==> src/rtl/dsm_sample_pacer.sv <==
// dsm_sample_pacer: rate-matching sample FIFO that releases one sample every OSR clocks to dsm_dac
//
// Optional feature macro: DSM_PACER_UNDERRUN_CNT_EN adds a saturating underrun counter port.
//
// Ports:
//   clk          system clock, rising edge
//   rst_n        synchronous active-low reset
//   enable       pacing enable; low clears the pace counter and holds sample_out
//   s_valid      producer has a sample
//   s_ready      block can accept (not full, not in reset)
//   s_data       producer sample, unsigned offset-binary
//   sample_out   held sample feeding dsm_dac.dsm_in
//   sample_tick  one-cycle pulse: sample_out was just loaded from the FIFO
//   underrun     one-cycle pulse: a release slot found the FIFO empty
//   fill         current FIFO occupancy, 0..FIFO_DEPTH
//   underrun_cnt saturating count of underrun pulses (macro builds only)
module dsm_sample_pacer #(
    parameter int DATA_W     = 8,
    parameter int OSR        = 100,
    parameter int FIFO_DEPTH = 8
) (
    input  logic                          clk,
    input  logic                          rst_n,
    input  logic                          enable,
    input  logic                          s_valid,
    output logic                          s_ready,
    input  logic [DATA_W-1:0]             s_data,
    output logic [DATA_W-1:0]             sample_out,
    output logic                          sample_tick,
    output logic                          underrun,
`ifdef DSM_PACER_UNDERRUN_CNT_EN
    output logic [15:0]                   underrun_cnt,
`endif
    output logic [$clog2(FIFO_DEPTH):0]   fill
);
    localparam int AW = $clog2(FIFO_DEPTH);
    localparam int FW = AW + 1;
    localparam int CW = $clog2(OSR);

    logic [DATA_W-1:0] mem [FIFO_DEPTH];
    logic [AW-1:0]     wr_ptr;
    logic [AW-1:0]     rd_ptr;
    logic [CW-1:0]     cnt;
    logic              push;
    logic              pop;
    logic              slot;
    logic              empty;

    // Readiness is judged on registered occupancy only, so a full FIFO
    // refuses a push even when a pop lands in the same cycle.
    assign s_ready = rst_n && (fill != FW'(FIFO_DEPTH));
    assign push    = s_valid && s_ready;
    assign slot    = enable && (cnt == CW'(OSR - 1));
    assign empty   = (fill == '0);
    // Registered fill excludes this cycle's push: no bypass into a slot.
    assign pop     = slot && !empty;

    always_ff @(posedge clk) begin
        if (push) mem[wr_ptr] <= s_data;
    end

    always_ff @(posedge clk) begin
        if (!rst_n) begin
            wr_ptr      <= '0;
            rd_ptr      <= '0;
            fill        <= '0;
            cnt         <= '0;
            sample_out  <= {1'b1, {(DATA_W-1){1'b0}}};
            sample_tick <= 1'b0;
            underrun    <= 1'b0;
        end else begin
            wr_ptr      <= push ? wr_ptr + 1'b1 : wr_ptr;
            rd_ptr      <= pop ? rd_ptr + 1'b1 : rd_ptr;
            fill        <= fill + FW'(push) - FW'(pop);
            cnt         <= (!enable || slot) ? '0 : cnt + 1'b1;
            sample_out  <= pop ? mem[rd_ptr] : sample_out;
            sample_tick <= pop;
            underrun    <= slot && empty;
        end
    end

`ifdef DSM_PACER_UNDERRUN_CNT_EN
    // Updated on the same edge that raises underrun, so the new count is
    // visible in the pulse cycle.
    always_ff @(posedge clk) begin
        if (!rst_n) underrun_cnt <= '0;
        else if (slot && empty && underrun_cnt != 16'hffff) underrun_cnt <= underrun_cnt + 1'b1;
    end
`endif
endmodule
==> config.mk <==
export PLATFORM = asap7
export DESIGN_NAME = dsm_sample_pacer
export DESIGN_NICKNAME = d
export VERILOG_FILES = /design/src/rtl/dsm_sample_pacer.sv
export SDC_FILE = /design/constraint.sdc
export NUM_CORES = 1
export LEC_CHECK = 0
export BUFFER_PORTS_ARGS = -buffer_cell BUFx4_ASAP7_75t_R
export CORE_MARGIN = 2
export CORE_UTILIZATION = 55
export CORNER = TC
export DETAILED_ROUTE_END_ITERATION = 12
export GPL_TIMING_DRIVEN = 0
export PLACE_DENSITY = 0.78
export SLEW_MARGIN = 25
export SYNTH_ARGS = -nofsm -noshare
export SYNTH_HDL_FRONTEND = slang
export SYNTH_SLANG_ARGS = --single-unit
==> constraint.sdc <==
# times in ps, capacitances in fF
create_clock -name clk -period 323 [get_ports clk]
set_input_delay 16.15 -clock clk [delete_from_list [all_inputs] [get_ports clk]]
set_output_delay 16.15 -clock clk [all_outputs]
set_load 2 [all_outputs]
After elaboration in Yosys (flattened, before gate mapping):

Memory sizes are Yosys's and may differ from the RTL's. A register that Yosys moved wholly into a read port is not among the register bits.
Index checks and enable logic that the tools add are counted.

* add/subtract/negate cells: 5
* equal/unequal tests: 2
* muxes and demuxes: 2
* bitwise gates (word level): 1
* reductions and logical operators: 11

Operators with widths (count)
* adder 7 x 1 -> 7 bit (second input constant): 1
* equality test 7 bit (second input constant): 1
* adder 3 x 1 -> 3 bit (second input constant): 2
* logical AND 1 bit: 5
* adder 4 x 1 -> 4 bit: 1
* logical NOT 4 bit: 1
* inequality test 4 bit (second input constant): 1
* subtractor 4 x 1 -> 4 bit: 1
* logical NOT 1 bit: 3
* two-way mux 1 bit: 2
* OR reduction 2 bit: 1
* logical OR 1 bit: 1
* NOT 1 bit: 1

* flip-flop bits (word level): 19
* bits in writable memories: 64
* input port bits: 12
* output and inout bits: 15
* logic and storage cells: 28
* memories: 1

Memory list
* mem: words 8, width 8, rd ports 1, clocked after Yosys merged registers in 1, write ports 1, RTL line 40 `logic [DATA_W-1:0] mem [FIFO_DEPTH];`

Logic depth before layout (Yosys ltp):

Gate-level depths: netlist (run 1).

* depth after elaboration: 5
* depth in mapped cells: 11
* gate-level depth less buffers: 9

Worst setup path before layout (run 1):

OpenSTA, ideal clock, no wires.

* path kind: reg2reg
* start: register fill[0]
* end: register fill[2]
* library setup time: 17.2 ps
* data arrival time: 337.7 ps
* setup slack: -31.9 ps
* cell stages (with the launch flop): 11
* path buffers: 1
* cell sequence: DFFHQNx1 > AND3x4 > AO21x2 > AND4x2 > BUFx3 > NOR2x1 > OR2x2 > FAx1 > XNOR2x2 > XNOR2x2 > AND2x2

* cells in the longest elaborated chain, start to end: 5
* elaborated cells on any way between the ends: 8

RTL lines
* start, declared: RTL line 34 `output logic [$clog2(FIFO_DEPTH):0] fill`
* start signal, assigned: RTL line 74 `fill <= fill + FW'(push) - FW'(pop);`
* inequality test 4 bit: RTL line 51 `assign s_ready = rst_n && (fill != FW'(FIFO_DEPTH));`
* logical AND 1 bit: RTL line 51
* logical AND 1 bit: RTL line 52 `assign push = s_valid && s_ready;`
* adder 4 x 1 -> 4 bit: RTL line 74
* subtractor 4 x 1 -> 4 bit *: RTL line 74

Every way passes the cells marked *; elsewhere a longest branch is shown, timed or not.
A chain may end at the register's enable or synchronous reset.

Worst setup path in the final report (run 1):

* start: register fill[2]
* end: register fill[2]

The elaborated chain is that of the path after synthesis.

==> results of run 1 <==
layout make-up:
type                    instances  area, µm²
well taps                      76       2.22
fillers                       537       36.9
plain buffers                  27       3.73
clock inverters                 3      0.219
inverters                      45       1.98
flip-flops and latches         91       26.5
multi-input cells             306       29.9
clock buffers                  13       1.25
repair buffers                 60       5.29
cells in the final DEF, fill, tap and decap left out, types with 18 or more instances in the layout:
| master | n |
|---|---|
| DFFHQNx1_ASAP7_75t_R | 91 |
| NAND2x1_ASAP7_75t_R | 82 |
| INVx1_ASAP7_75t_R | 44 |
| AO21x1_ASAP7_75t_R | 44 |
| BUFx2_ASAP7_75t_R | 40 |
| NOR2x1_ASAP7_75t_R | 35 |
| OA21x2_ASAP7_75t_R | 32 |
| BUFx4_ASAP7_75t_R | 25 |
| OA211x2_ASAP7_75t_R | 20 |
| AND3x1_ASAP7_75t_R | 18 |
metal layers:
metal / up-vias / track usage / wire length [µm]
M7: - / 0 / 0
M6: 0 / 0 / 0
M5: 0 / 0.0151 / 15
M4: 16 / 0.0203 / 115
M3: 208 / 0.128 / 527
M2: 2280 / 0.166 / 501
M1: 1696 / - / -
power by group:
part / total (mW) / switching [mW] / internal, mW / leakage, nW
combinational: 0.169 / 0.0668 / 0.102 / 50.5
clock: 0.178 / 0.112 / 0.0663 / 1.66
sequential: 0.446 / 0.0369 / 0.409 / 20.1
cell usage after synthesis, types with 2 or more instances:
cell and instances:
DFFHQNx1_ASAP7_75t_R 91, NAND2x1_ASAP7_75t_R 82, AO21x1_ASAP7_75t_R 44, INVx1_ASAP7_75t_R 44
NOR2x1_ASAP7_75t_R 36, OA21x2_ASAP7_75t_R 32, OA211x2_ASAP7_75t_R 20, AND3x1_ASAP7_75t_R 18
AND2x2_ASAP7_75t_R 16, OR3x1_ASAP7_75t_R 15, BUFx6f_ASAP7_75t_R 12, BUFx2_ASAP7_75t_R 8
AO33x2_ASAP7_75t_R 7, XNOR2x2_ASAP7_75t_R 7, AND4x1_ASAP7_75t_R 6, OR4x1_ASAP7_75t_R 6
BUFx12f_ASAP7_75t_R 4, BUFx3_ASAP7_75t_R 3, OR2x2_ASAP7_75t_R 3, AOI21x1_ASAP7_75t_R 2
NAND2x2_ASAP7_75t_R 2, XOR2x2_ASAP7_75t_R 2
through the flow:
| stage | hold WS (ps) | util |
|---|---|---|
| 5_1_grt | 4.44 | 0.658 |
| 3_3_place_gp | 46.6 | 0.621 |
| 3_5_place_dp | 47.4 | 0.621 |
| 6_report | 6.72 | 0.658 |
| 4_1_cts | 0.230 | 0.657 |
| 2_1_floorplan | 18.0 | - |
critical path: cells and delay by family, from the launching register on:
kind | cells | cell delay, ps
fa+ha+maj | 1 | 27
simple gates | 5 | 135
flops | 1 | 67
compound gates | 1 | 23
xor+xnor | 2 | 71
registers in the layout, summed over array words and instances (netlist names):
| register | cells |
|---|---|
| mem | 64 |
| fill | 4 |
| underrun | 1 |
| cnt | 7 |
| wr_ptr | 3 |
| sample_tick | 1 |
| sample_out | 8 |
| rd_ptr | 3 |
cells by family after synthesis:
group,Yosys count,share of synthesized area
adder cells (fa/ha/maj),1,0.00328
AND/OR/NAND/NOR,187,0.271
flip-flops,91,0.427
AO/OA/AOI/OAI,109,0.183
XOR/XNOR,9,0.0232
buffers and inverters,73,0.0934
worst max-delay path by stage:
stage / depth (start not counted) / to / from / slack [ps]
finish: 9 / fill[2] / fill[2] / -7
global route: 9 / fill[2] / fill[1] / -14
CTS: 10 / fill[2] / fill[2] / -11
detailed placement: 10 / fill[2] / fill[0] / -42
global placement: 10 / fill[2] / fill[0] / -38
floorplan: 10 / fill[2] / fill[0] / -28
repair_timing:
action	in CTS	in global routing
hold buffers	21	1
setup buffers	11	2
pin swaps	4	6
endpoints found under the hold margin	78	1
setup endpoints to repair	1	1
==> qor.txt, run 1 <==
========================================================================================
Status                                                                      complete, but fails checks
Failing checks                                                              negative setup slack
Transition time of the tightest slew-check pin                                   58.8 ps
Global-route wire length before repair                                           1890 µm
Area share of the largest cell type after synthesis                                0.427
Leading cell types by total area after synthesis                            DFFHQNx1_ASAP7_75t_R, NAND2x1_ASAP7_75t_R, AO21x1_ASAP7_75t_R
Largest stage delay on the critical path                                           67 ps
Post-synth cell types                                                                 32
Floorplan core area                                                              108 µm²
Max-slew violation count                                                               0
Clock-pin slew on the worst setup and hold paths                                   44 ps
Remaining antenna violation count                                                      0
Startpoint of the worst register-to-register path                                fill[2]
Cell type with the largest total area after synthesis                       DFFHQNx1_ASAP7_75t_R
Post-synthesis register bit count                                                     91
Endpoint of the worst hold path                                                  fill[3]
Number of search-and-repair iterations in the first detailed-routing pass              4
Min-delay worst type                                                        input pin to flop
Num CTS Buffers                                                                        9
Register-to-register setup slack                                                   -7 ps
Async set-or-reset flop fraction in the synthesized netlist                            0
Diode count                                                                            0
R2R depth                                                                              9
Via count of the routed design                                                     4,200
Initial standard-cell utilization of the core                                      0.575
Type of the worst setup path                                                flop to flop
Total Wirelength                                                                 1160 µm
Number of nets produced by synthesis                                                 483
Cell area power density                                                     11,100 nW/µm²
CP Launch Type                                                                      flop
Final estimated routing congestion in global placement                             0.563
First DRT Iteration DRCs                                                              43
Chip Height                                                                      14.6 µm
Max-slew headroom                                                                  0.816
Final Cycle Share                                                                   1.02
Final non-filler cell total                                                          621
Global route total overflow                                                            0
Final setup violation count                                                            1
Syn Inst Count                                                                       470
Share of final-layout standard cells stronger than drive strength 1                0.363
CTS tree                                                                           built
Row count                                                                             38
CP Capture Type                                                                     flop
Number of nets in the layout                                                         553
Number of global-route vias before repair                                          3,782
Die Area                                                                         214 µm²
Ports                                                                                 27
Cell area after placement                                                       67.0 µm²
Detailed-placement wirelength estimate                                            827 µm
Max H-tree Level                                                                       3
Width of the chip                                                                14.6 µm
Flip-flop cell with the highest count after synthesis                       DFFHQNx1_ASAP7_75t_R
Yosys synthesis warning count                                                          1
Max-capacitance violation count                                                        0
Achievable frequency                                                            3.03 GHz
Final clock skew                                                                 7.97 ps
Final worst-path setup slack                                                    -6.64 ps
Maximum number of buffers from clock root to sink                                      2
Crit Reg-Reg Endpoint                                                            fill[2]
Largest net degree at the start of global routing                                     15
Avg Synthesized Cell Area                                                      0.132 µm²
Final period demand of the worst path                                             330 ps
CP dominant cell by count                                                   XNOR2x2_ASAP7_75t_R
Via density                                                                         6.76
RSZ-0062 raised after global routing                                                true
Crit path max fanout                                                                   5
Sequential area share after synthesis                                              0.427
CP Data Required Time                                                             387 ps
Critical path cell sequence                                                 AND3x4, AO21x2, AND4x2, NOR2x2, OR2x2, FAx1, XNOR2x2, XNOR2x2, AND2x2
Insertion delay to the later sink of the worst-skew pair                           69 ps
Overall Power                                                                   0.792 mW
Total negative slack for setup checks                                           -6.64 ps
Worst endpoint data arrival time                                                  393 ps
Critical Path Slowest Stage Cell                                            DFFHQNx1_ASAP7_75t_R
Routed length per placed instance                                                1.87 µm
Buffer cell driving the clock tree root                                     BUFx2_ASAP7_75t_R
Leakage power summed over all cells                                              72.2 nW
VDD IR-drop max                                                                0.00401 V
PostCTS Resize Cnt                                                                     0
Final number of hold-violating endpoints                                               0
Clock Sinks                                                                           91
Hold Path Stages                                                                       5
DP Cell Count                                                                        571
Overall global routing resource usage                                             0.0675
Area of the mapped netlist                                                      62.2 µm²
I/O Buffers                                                                           25
Signed area change from the synthesized netlist to the final layout                14.4%
Place WS                                                                        -41.9 ps
Remaining routing DRC violations                                                       0
Final Instance Area                                                             71.1 µm²
Source of the worst hold timing path                                               rst_n
========================================================================================
Power figures use the tool's default switching activity.
==> run 2, diff against run 1 <==
Settings changed: GPL_ROUTABILITY_DRIVEN from default to 0, PLACE_DENSITY 0.78 to 0.75.
==> run 2 against run 1 <==
  * The run still ends with negative setup slack unresolved
  * Highest routed layer is now M6
  * Global-route usage is 0.099 points higher
  * Clock skew fell by 1.5 ps
  * Critical path type unchanged
  * Cell count rose by 0.48%
  * First-iteration DRC count is 140% higher
  * Count of clock-buffer cells in the layout up 1
==> qor.txt, run 2 (synthesized netlist as in run 1, its figures left out) <==
========================================================================================
Status                                                                      complete, but fails checks
Failing checks                                                              negative setup slack
Filler cell count in the final layout                                                562   +4.7%
Top reg by flops                                                                     mem
Insertion delay to the later sink of the worst-skew pair                           71 ps   +2 ps
Total Wirelength                                                                 1170 µm   +0.78%
Achievable frequency                                                            3.02 GHz   -0.59%
Routed M3 length                                                                  555 µm   +5.3%
Chip Height                                                                      14.6 µm   unchanged
Clock-pin slew on the worst setup and hold paths                                   45 ps   about the same
Worst endpoint data arrival time                                                  391 ps   -2 ps
Final non-filler cell total                                                          624   +0.48%
Num CTS Buffers                                                                        9   unchanged
Overall Power                                                                   0.869 mW   +9.6%
Type of the worst setup path                                                flop to flop
Critical Path Slowest Stage Cell                                            DFFHQNx1_ASAP7_75t_R
M4 wire length                                                                    112 µm   -2.6%
Max-slew headroom                                                                  0.800   -0.0163
Remaining routing DRC violations                                                       0   unchanged
Final clock skew                                                                 6.50 ps   -1.47 ps
CP Data Required Time                                                             382 ps   -4 ps
Floorplan core area                                                              108 µm²   unchanged
Max-capacitance violation count                                                        0   unchanged
CP Capture Type                                                                     flop
DP Cell Count                                                                        571   unchanged
Global route total overflow                                                            0   unchanged
Final Instance Area                                                             72.5 µm²   +1.9%
Min-delay worst type                                                        input pin to flop
Final Cycle Share                                                                   1.03   +0.00610
Number of global-route vias before repair                                          3,824   +1.1%
Via count of the routed design                                                     4,258   +1.4%
Initial standard-cell utilization of the core                                      0.575   unchanged
Largest net degree at the start of global routing                                     16   +1
Detailed-routing wirelength on M2                                                 480 µm   -4.2%
Transition time of the tightest slew-check pin                                   64.0 ps   +5.20 ps
Commonest non-fill, non-tap cells in the layout                             DFFHQNx1_ASAP7_75t_R, NAND2x1_ASAP7_75t_R, INVx1_ASAP7_75t_R, AO21x1_ASAP7_75t_R, BUFx2_ASAP7_75t_R
Largest stage delay on the critical path                                           65 ps   about the same
Max H-tree Level                                                                       3   unchanged
Total negative slack for setup checks                                           -8.61 ps   -1.97 ps
Remaining antenna violation count                                                      0   unchanged
Diode count                                                                            0   unchanged
Busiest layer in global routing                                                       M2
Ports                                                                                 27   unchanged
Detailed-placement wirelength estimate                                            828 µm   +0.13%
Worst hold slack after final layout                                              5.26 ps   -1.47 ps
Cell area power density                                                     12,000 nW/µm²   +7.6%
Number of nets in the layout                                                         556   +0.54%
Leakage power summed over all cells                                              74.7 nW   +3.4%
First DRT Iteration DRCs                                                             105   +140%
I/O Buffers                                                                           25   unchanged
CTS tree                                                                           built
Critical path cell sequence                                                 AND3x4, AO21x2, AND4x2, NOR2x2, OR2x2, FAx1, XNOR2x2, XNOR2x2, AND2x2
Overall global routing resource usage                                             0.0685   +0.000988
M4 layer usage reported by global route                                           0.0251   +0.00479
Post-Route Utilization                                                             0.671   +0.0125
Largest registers                                                           mem (64), sample_out (8), cnt (7)
Die Area                                                                         214 µm²   unchanged
CP dominant cell by count                                                   XNOR2x2_ASAP7_75t_R
Width of the chip                                                                14.6 µm   unchanged
Signed area change from the synthesized netlist to the final layout                16.6%
M2 layer usage reported by global route                                            0.163   -0.00277
Place WS                                                                        -40.7 ps   +1.28 ps
Max-slew violation count                                                               0   unchanged
Global-route wire length before repair                                           1900 µm   +0.69%
Routed length per placed instance                                                1.88 µm   +0.29%
Final period demand of the worst path                                             332 ps   +1.97 ps
CP Launch Type                                                                      flop
Buffer cell driving the clock tree root                                     BUFx2_ASAP7_75t_R
Routing usage on M3                                                                0.133   +0.00479
Crit path max fanout                                                                   5   unchanged
Final worst-path setup slack                                                    -8.61 ps   -1.97 ps
Register Area                                                                   26.5 µm²   unchanged
Share of final-layout standard cells stronger than drive strength 1                0.370   +0.00714
Row count                                                                             38   unchanged
Number of search-and-repair iterations in the first detailed-routing pass              3   -1
RSZ-0062 raised after global routing                                                true
Clock Sinks                                                                           91   unchanged
VDD IR-drop max                                                                0.00827 V   +110%
Area of the multi-input gates                                                   30.0 µm²   +0.44%
Via density                                                                         6.82   +0.89%
Leading cell type in the layout, fill and taps excluded                     DFFHQNx1_ASAP7_75t_R
Cell area after placement                                                       67.0 µm²   unchanged
Maximum number of buffers from clock root to sink                                      2   unchanged
Final number of hold-violating endpoints                                               0   unchanged
Max reg flops                                                                         64   unchanged
Final setup violation count                                                            1   unchanged
========================================================================================
==> run 2: worst paths after layout <==
check | slack, ps | startpoint | cells after the start | endpoint
hold / removal | 5 | rst_n | 5 | fill[3]
hold reg to reg | 64 | mem[7][7] | 2 | mem[7][7]
setup / recovery | -9 | fill[0] | 9 | fill[2]
setup reg to reg | -9 | fill[0] | 9 | fill[2]
==> run 2: worst max-delay path: cells and delay by family (launching register included) <==
family / cells / cell delay [ps]
and+or+nand+nor: 5 / 135
xor gates and xnor gates: 2 / 69
DFF: 1 / 65
adders and majority gates: 1 / 26
AOI/OAI and AO/OA: 1 / 23
==> run 2: layer usage <==
metal  up-vias  part of all wire
M3         218              0.47
M4          33             0.096
M5           2             0.017
M6           0           0.00085
M7           -                 0
M2        2303              0.41
M1        1702                 -
==> run 2: layout make-up <==
cell class,count,area share
buffer,27,0.0515
tap,76,0.0306
inverter,45,0.0274
multi-input combinational,306,0.414
sequential,91,0.366
clock inverter,2,0.00241
clock buffer,14,0.0304
timing repair buffer,63,0.0775
==> run 2: timing repair <==
| item | in CTS | in global routing |
|---|---|---|
| pin swaps | 4 | 5 |
| setup endpoints to repair | 1 | 1 |
| gates cloned | 0 | 0 |
| gates resized for setup | 2 | 2 |
| setup buffers | 10 | 6 |
| hold buffers | 22 | 0 |
| hold endpoints to repair | 77 | 0 |
==> run 2: where the power goes <==
part / internal (mW) / switching (mW) / total, mW
Combinational: 0.104 / 0.0658 / 0.170
Sequential: 0.409 / 0.0371 / 0.446
Clock: 0.134 / 0.118 / 0.253
==> run 3, diff against run 2 <==
Settings changed: ABC_AREA from default to 1.
==> run 3 against run 2 <==
  * The run now ends clean
  * Critical path depth rose by 1
  * Sequential share of layout area fell by 1.2 points
  * Sequential power fell by 2%
  * Global-route usage fell by 0.076 points
  * Fmax rose by 7.8%
  * First-iteration DRC count rose by 4.8%
  * Via count fell by 0.99%
  * Setup slack improved by 24 ps
  * Register-to-register slack improved by 24 ps
  * Largest power group unchanged
  * Final area rose by 3.5%
  * Clock skew fell by 1.9 ps
==> qor.txt, run 3 <==
========================================================================================
Status                                                                      finished, final reports clean
Final period demand of the worst path                                             308 ps   -24.0 ps
Startpoint of the worst register-to-register path                                fill[0]
Crit path max fanout                                                                   4   -1
M4 wire length                                                                     69 µm   -38%
Detailed-routing wirelength on M2                                                 511 µm   +6.5%
VDD IR-drop max                                                                0.00467 V   -43%
Largest stage delay on the critical path                                           66 ps   about the same
Critical Path Slowest Stage Cell                                            DFFHQNx1_ASAP7_75t_R
Top reg by flops                                                                     mem
Commonest non-fill, non-tap cells in the layout                             DFFHQNx1_ASAP7_75t_R, OAI21x1_ASAP7_75t_R, NAND2x1_ASAP7_75t_R
Yosys synthesis warning count                                                          1   unchanged
Final non-filler cell total                                                          633   +1.4%
Ports                                                                                 27   unchanged
Via density                                                                         6.66   -2.4%
Top cell types by occurrence after synthesis                                DFFHQNx1_ASAP7_75t_R, OAI21x1_ASAP7_75t_R, NAND2x1_ASAP7_75t_R, AO21x1_ASAP7_75t_R, NOR2x1_ASAP7_75t_R
Via count of the routed design                                                     4,216   -0.99%
Share of final-layout standard cells stronger than drive strength 1                0.255   -0.115
Detailed-placement wirelength estimate                                            908 µm   +9.6%
Leading cell type in the layout, fill and taps excluded                     DFFHQNx1_ASAP7_75t_R
DP Cell Count                                                                        598   +4.7%
Area of the mapped netlist                                                      67.6 µm²   +8.7%
Async set-or-reset flop fraction in the synthesized netlist                            0   unchanged
Avg Synthesized Cell Area                                                      0.135 µm²   +2.2%
Diode count                                                                            0   unchanged
Width of the chip                                                                15.1 µm   +3.1%
Clock Sinks                                                                           91   unchanged
CP dominant cell by count                                                   NAND2x1_ASAP7_75t_R
Crit Reg-Reg Endpoint                                                            fill[1]
Overall global routing resource usage                                             0.0678   -0.000760
Global-route wire length before repair                                           1980 µm   +4.1%
Clock-pin slew on the worst setup and hold paths                                   27 ps   -18 ps
Buffer cell driving the clock tree root                                     BUFx4_ASAP7_75t_R
Endpoint of the worst hold path                                                mem[0][5]
Total Wirelength                                                                 1220 µm   +4.2%
CP Capture Type                                                                     flop
Max-capacitance violation count                                                        0   unchanged
Number of search-and-repair iterations in the first detailed-routing pass              2   -1
Number of nets in the layout                                                         561   +0.90%
Insertion delay to the later sink of the worst-skew pair                           67 ps   -4 ps
Number of nets produced by synthesis                                                 513   +6.2%
Largest net degree at the start of global routing                                     15   -1
Remaining routing DRC violations                                                       0   unchanged
Simple-gate share of the synthesized area                                          0.235   -0.0357
Flip-flop cell with the highest count after synthesis                       DFFHQNx1_ASAP7_75t_R
Max-slew violation count                                                               0   unchanged
Register-to-register setup slack                                                   15 ps   +24 ps
Cell type with the largest total area after synthesis                       DFFHQNx1_ASAP7_75t_R
Post-synth cell types                                                                 28   -13%
Worst path top cell family by delay                                         simple AND/OR/NAND/NOR gates
Number of logic stages on the critical path including buffering                       10   +1
Num CTS Buffers                                                                        9   unchanged
Leakage power summed over all cells                                              78.3 nW   +4.9%
Post-synthesis register bit count                                                     91   unchanged
R2R depth                                                                             10   +1
Cell area power density                                                     10,200 nW/µm²   -15%
Largest registers                                                           mem (64), sample_out (8), cnt (7)
Post-synthesis compound-gate area fraction                                         0.259   +0.0764
Transition time of the tightest slew-check pin                                   70.4 ps   +6.42 ps
Min-delay worst type                                                        input pin to flop
CP Launch Type                                                                      flop
Overall Power                                                                   0.763 mW   -12%
Max H-tree Level                                                                       3   unchanged
Routed length per placed instance                                                1.93 µm   +2.7%
I/O Buffers                                                                           18   -28%
Row count                                                                             40   +5.3%
Most frequent cell after synthesis                                          DFFHQNx1_ASAP7_75t_R
Area share of the largest cell type after synthesis                                0.393   -0.0343
CTS tree                                                                           built
Source of the worst hold timing path                                           s_data[5]
Worst endpoint data arrival time                                                  363 ps   -28 ps
Chip Height                                                                      15.1 µm   +3.1%
Die Area                                                                         228 µm²   +6.3%
Combinational family with the most area after synthesis                     compound AO/OA/AOI/OAI gates
Global route total overflow                                                            0   unchanged
Xor and xnor fraction of the mapped netlist area                                 0.00475   -0.0185
Final setup violation count                                                            0   -1
Hold Path Stages                                                                       4   -1
Remaining antenna violation count                                                      0   unchanged
Type of the worst setup path                                                flop to flop
Synthesized-area fraction occupied by adder cells                                0.00302   -0.000264
Number of global-route vias before repair                                          3,936   +2.9%
CP Data Required Time                                                             378 ps   -4 ps
Final clock skew                                                                 4.62 ps   -1.89 ps
First DRT Iteration DRCs                                                             110   +4.8%
Critical path cell sequence                                                 NAND2x1, BUFx3, NOR2x1, NOR3x2, NAND2x1, NAND2x1, AND2x4, INVx3, FAx1, AND2x2
Sequential area share after synthesis                                              0.393   -0.0343
Syn Inst Count                                                                       500   +6.4%
Floorplan core area                                                              119 µm²   +10%
Worst path bufs/invs                                                                   2   +2
Final number of hold-violating endpoints                                               0   unchanged
Leading cell types by total area after synthesis                            DFFHQNx1_ASAP7_75t_R, OAI21x1_ASAP7_75t_R, NAND2x1_ASAP7_75t_R
Max-slew headroom                                                                  0.780   -0.0201
Signed area change from the synthesized netlist to the final layout                10.9%
Routed M3 length                                                                  603 µm   +8.6%
Maximum number of buffers from clock root to sink                                      2   unchanged
Initial standard-cell utilization of the core                                      0.568   -0.00730
Achievable frequency                                                            3.25 GHz   +7.8%
Final Cycle Share                                                                  0.952   -0.0742
Max reg flops                                                                         64   unchanged
========================================================================================
## run 3: cell types whose count changed after synthesis, moves of 6 or more
| cell | change |
|---|---|
| AND2x2_ASAP7_75t_R | -10 |
| OA21x2_ASAP7_75t_R | -18 |
| OR4x1_ASAP7_75t_R | -6 |
| BUFx2_ASAP7_75t_R | +8 |
| OAI21x1_ASAP7_75t_R | +83 |
| AOI21x1_ASAP7_75t_R | +8 |
| NAND2x1_ASAP7_75t_R | -11 |
| AO21x1_ASAP7_75t_R | +10 |
| OA211x2_ASAP7_75t_R | -20 |
| OR3x1_ASAP7_75t_R | -14 |
| AO33x2_ASAP7_75t_R | -7 |
| NAND2x2_ASAP7_75t_R | +14 |
## run 3: how the worst max path moves through the flow
stage               startpoint  endpoint  slack, ps
floorplan              fill[1]   fill[1]         19
global placement       fill[1]   fill[1]          5
detailed placement     fill[1]   fill[1]          1
CTS                    fill[1]   fill[1]          2
global route           fill[1]   fill[1]       -0.5
finish                 fill[0]   fill[1]         15
## run 3: final cells by class
| type | count | area [µm²] |
|---|---|---|
| repair buffers | 37 | 3.31 |
| plain buffers | 39 | 5.19 |
| multi-input cells | 328 | 33.9 |
| inverters | 42 | 1.97 |
| well taps | 80 | 2.33 |
| clock inverters | 3 | 0.219 |
| fillers | 666 | 44.0 |
| clock buffers | 13 | 1.52 |
| flip-flops and latches | 91 | 26.5 |
## run 3: worst min-delay path: stages
cell                 delay (ps)
BUFx2_ASAP7_75t_R            15
BUFx3_ASAP7_75t_R            29
NAND2x2_ASAP7_75t_R          18
OAI21x1_ASAP7_75t_R           7
## run 3: routing by layer
metal,vias up,track usage,share of wire
M1,1706,-,-
M2,2335,0.160,0.42
M3,142,0.132,0.49
M4,33,0.0152,0.057
M5,0,0.0222,0.028
M6,0,0,0
M7,-,0,0
## run 3: kinds of logic after synthesis
family,after synthesis
AO/OA/AOI/OAI,164
AND/OR/NAND/NOR,161
flip-flops,91
buffers and inverters,81
XOR/XNOR,2
adder cells (fa/ha/maj),1
## run 3: per-stage QoR
stage                     instance area (µm²)  worst slack (ps)   util  hold WS [ps]  setup TNS [ps]
after detailed placement                 71.7             0.967  0.603          51.0               0
final                                    75.0              15.4  0.630          3.00               0
after global placement                   71.7              4.73  0.603          50.3               0
after CTS                                74.4              2.31  0.626          1.87               0
after floorplan                          67.6              19.3      -          41.8               0
after global routing                     75.0            -0.513  0.630         0.458          -0.513
## run 3: timing repair
action,4_1_cts,5_1_grt
setup buffers,0,6
endpoints found under the setup margin,0,2
gates resized for setup,0,1
hold buffers,13,0
endpoints found under the hold margin,65,0
## run 3: power by group
| part | leakage (nW) | switching, mW | internal (mW) |
|---|---|---|---|
| combinational | 56.2 | 0.0599 | 0.0637 |
| sequential | 20.0 | 0.0350 | 0.403 |
| clock | 2.12 | 0.113 | 0.0885 |
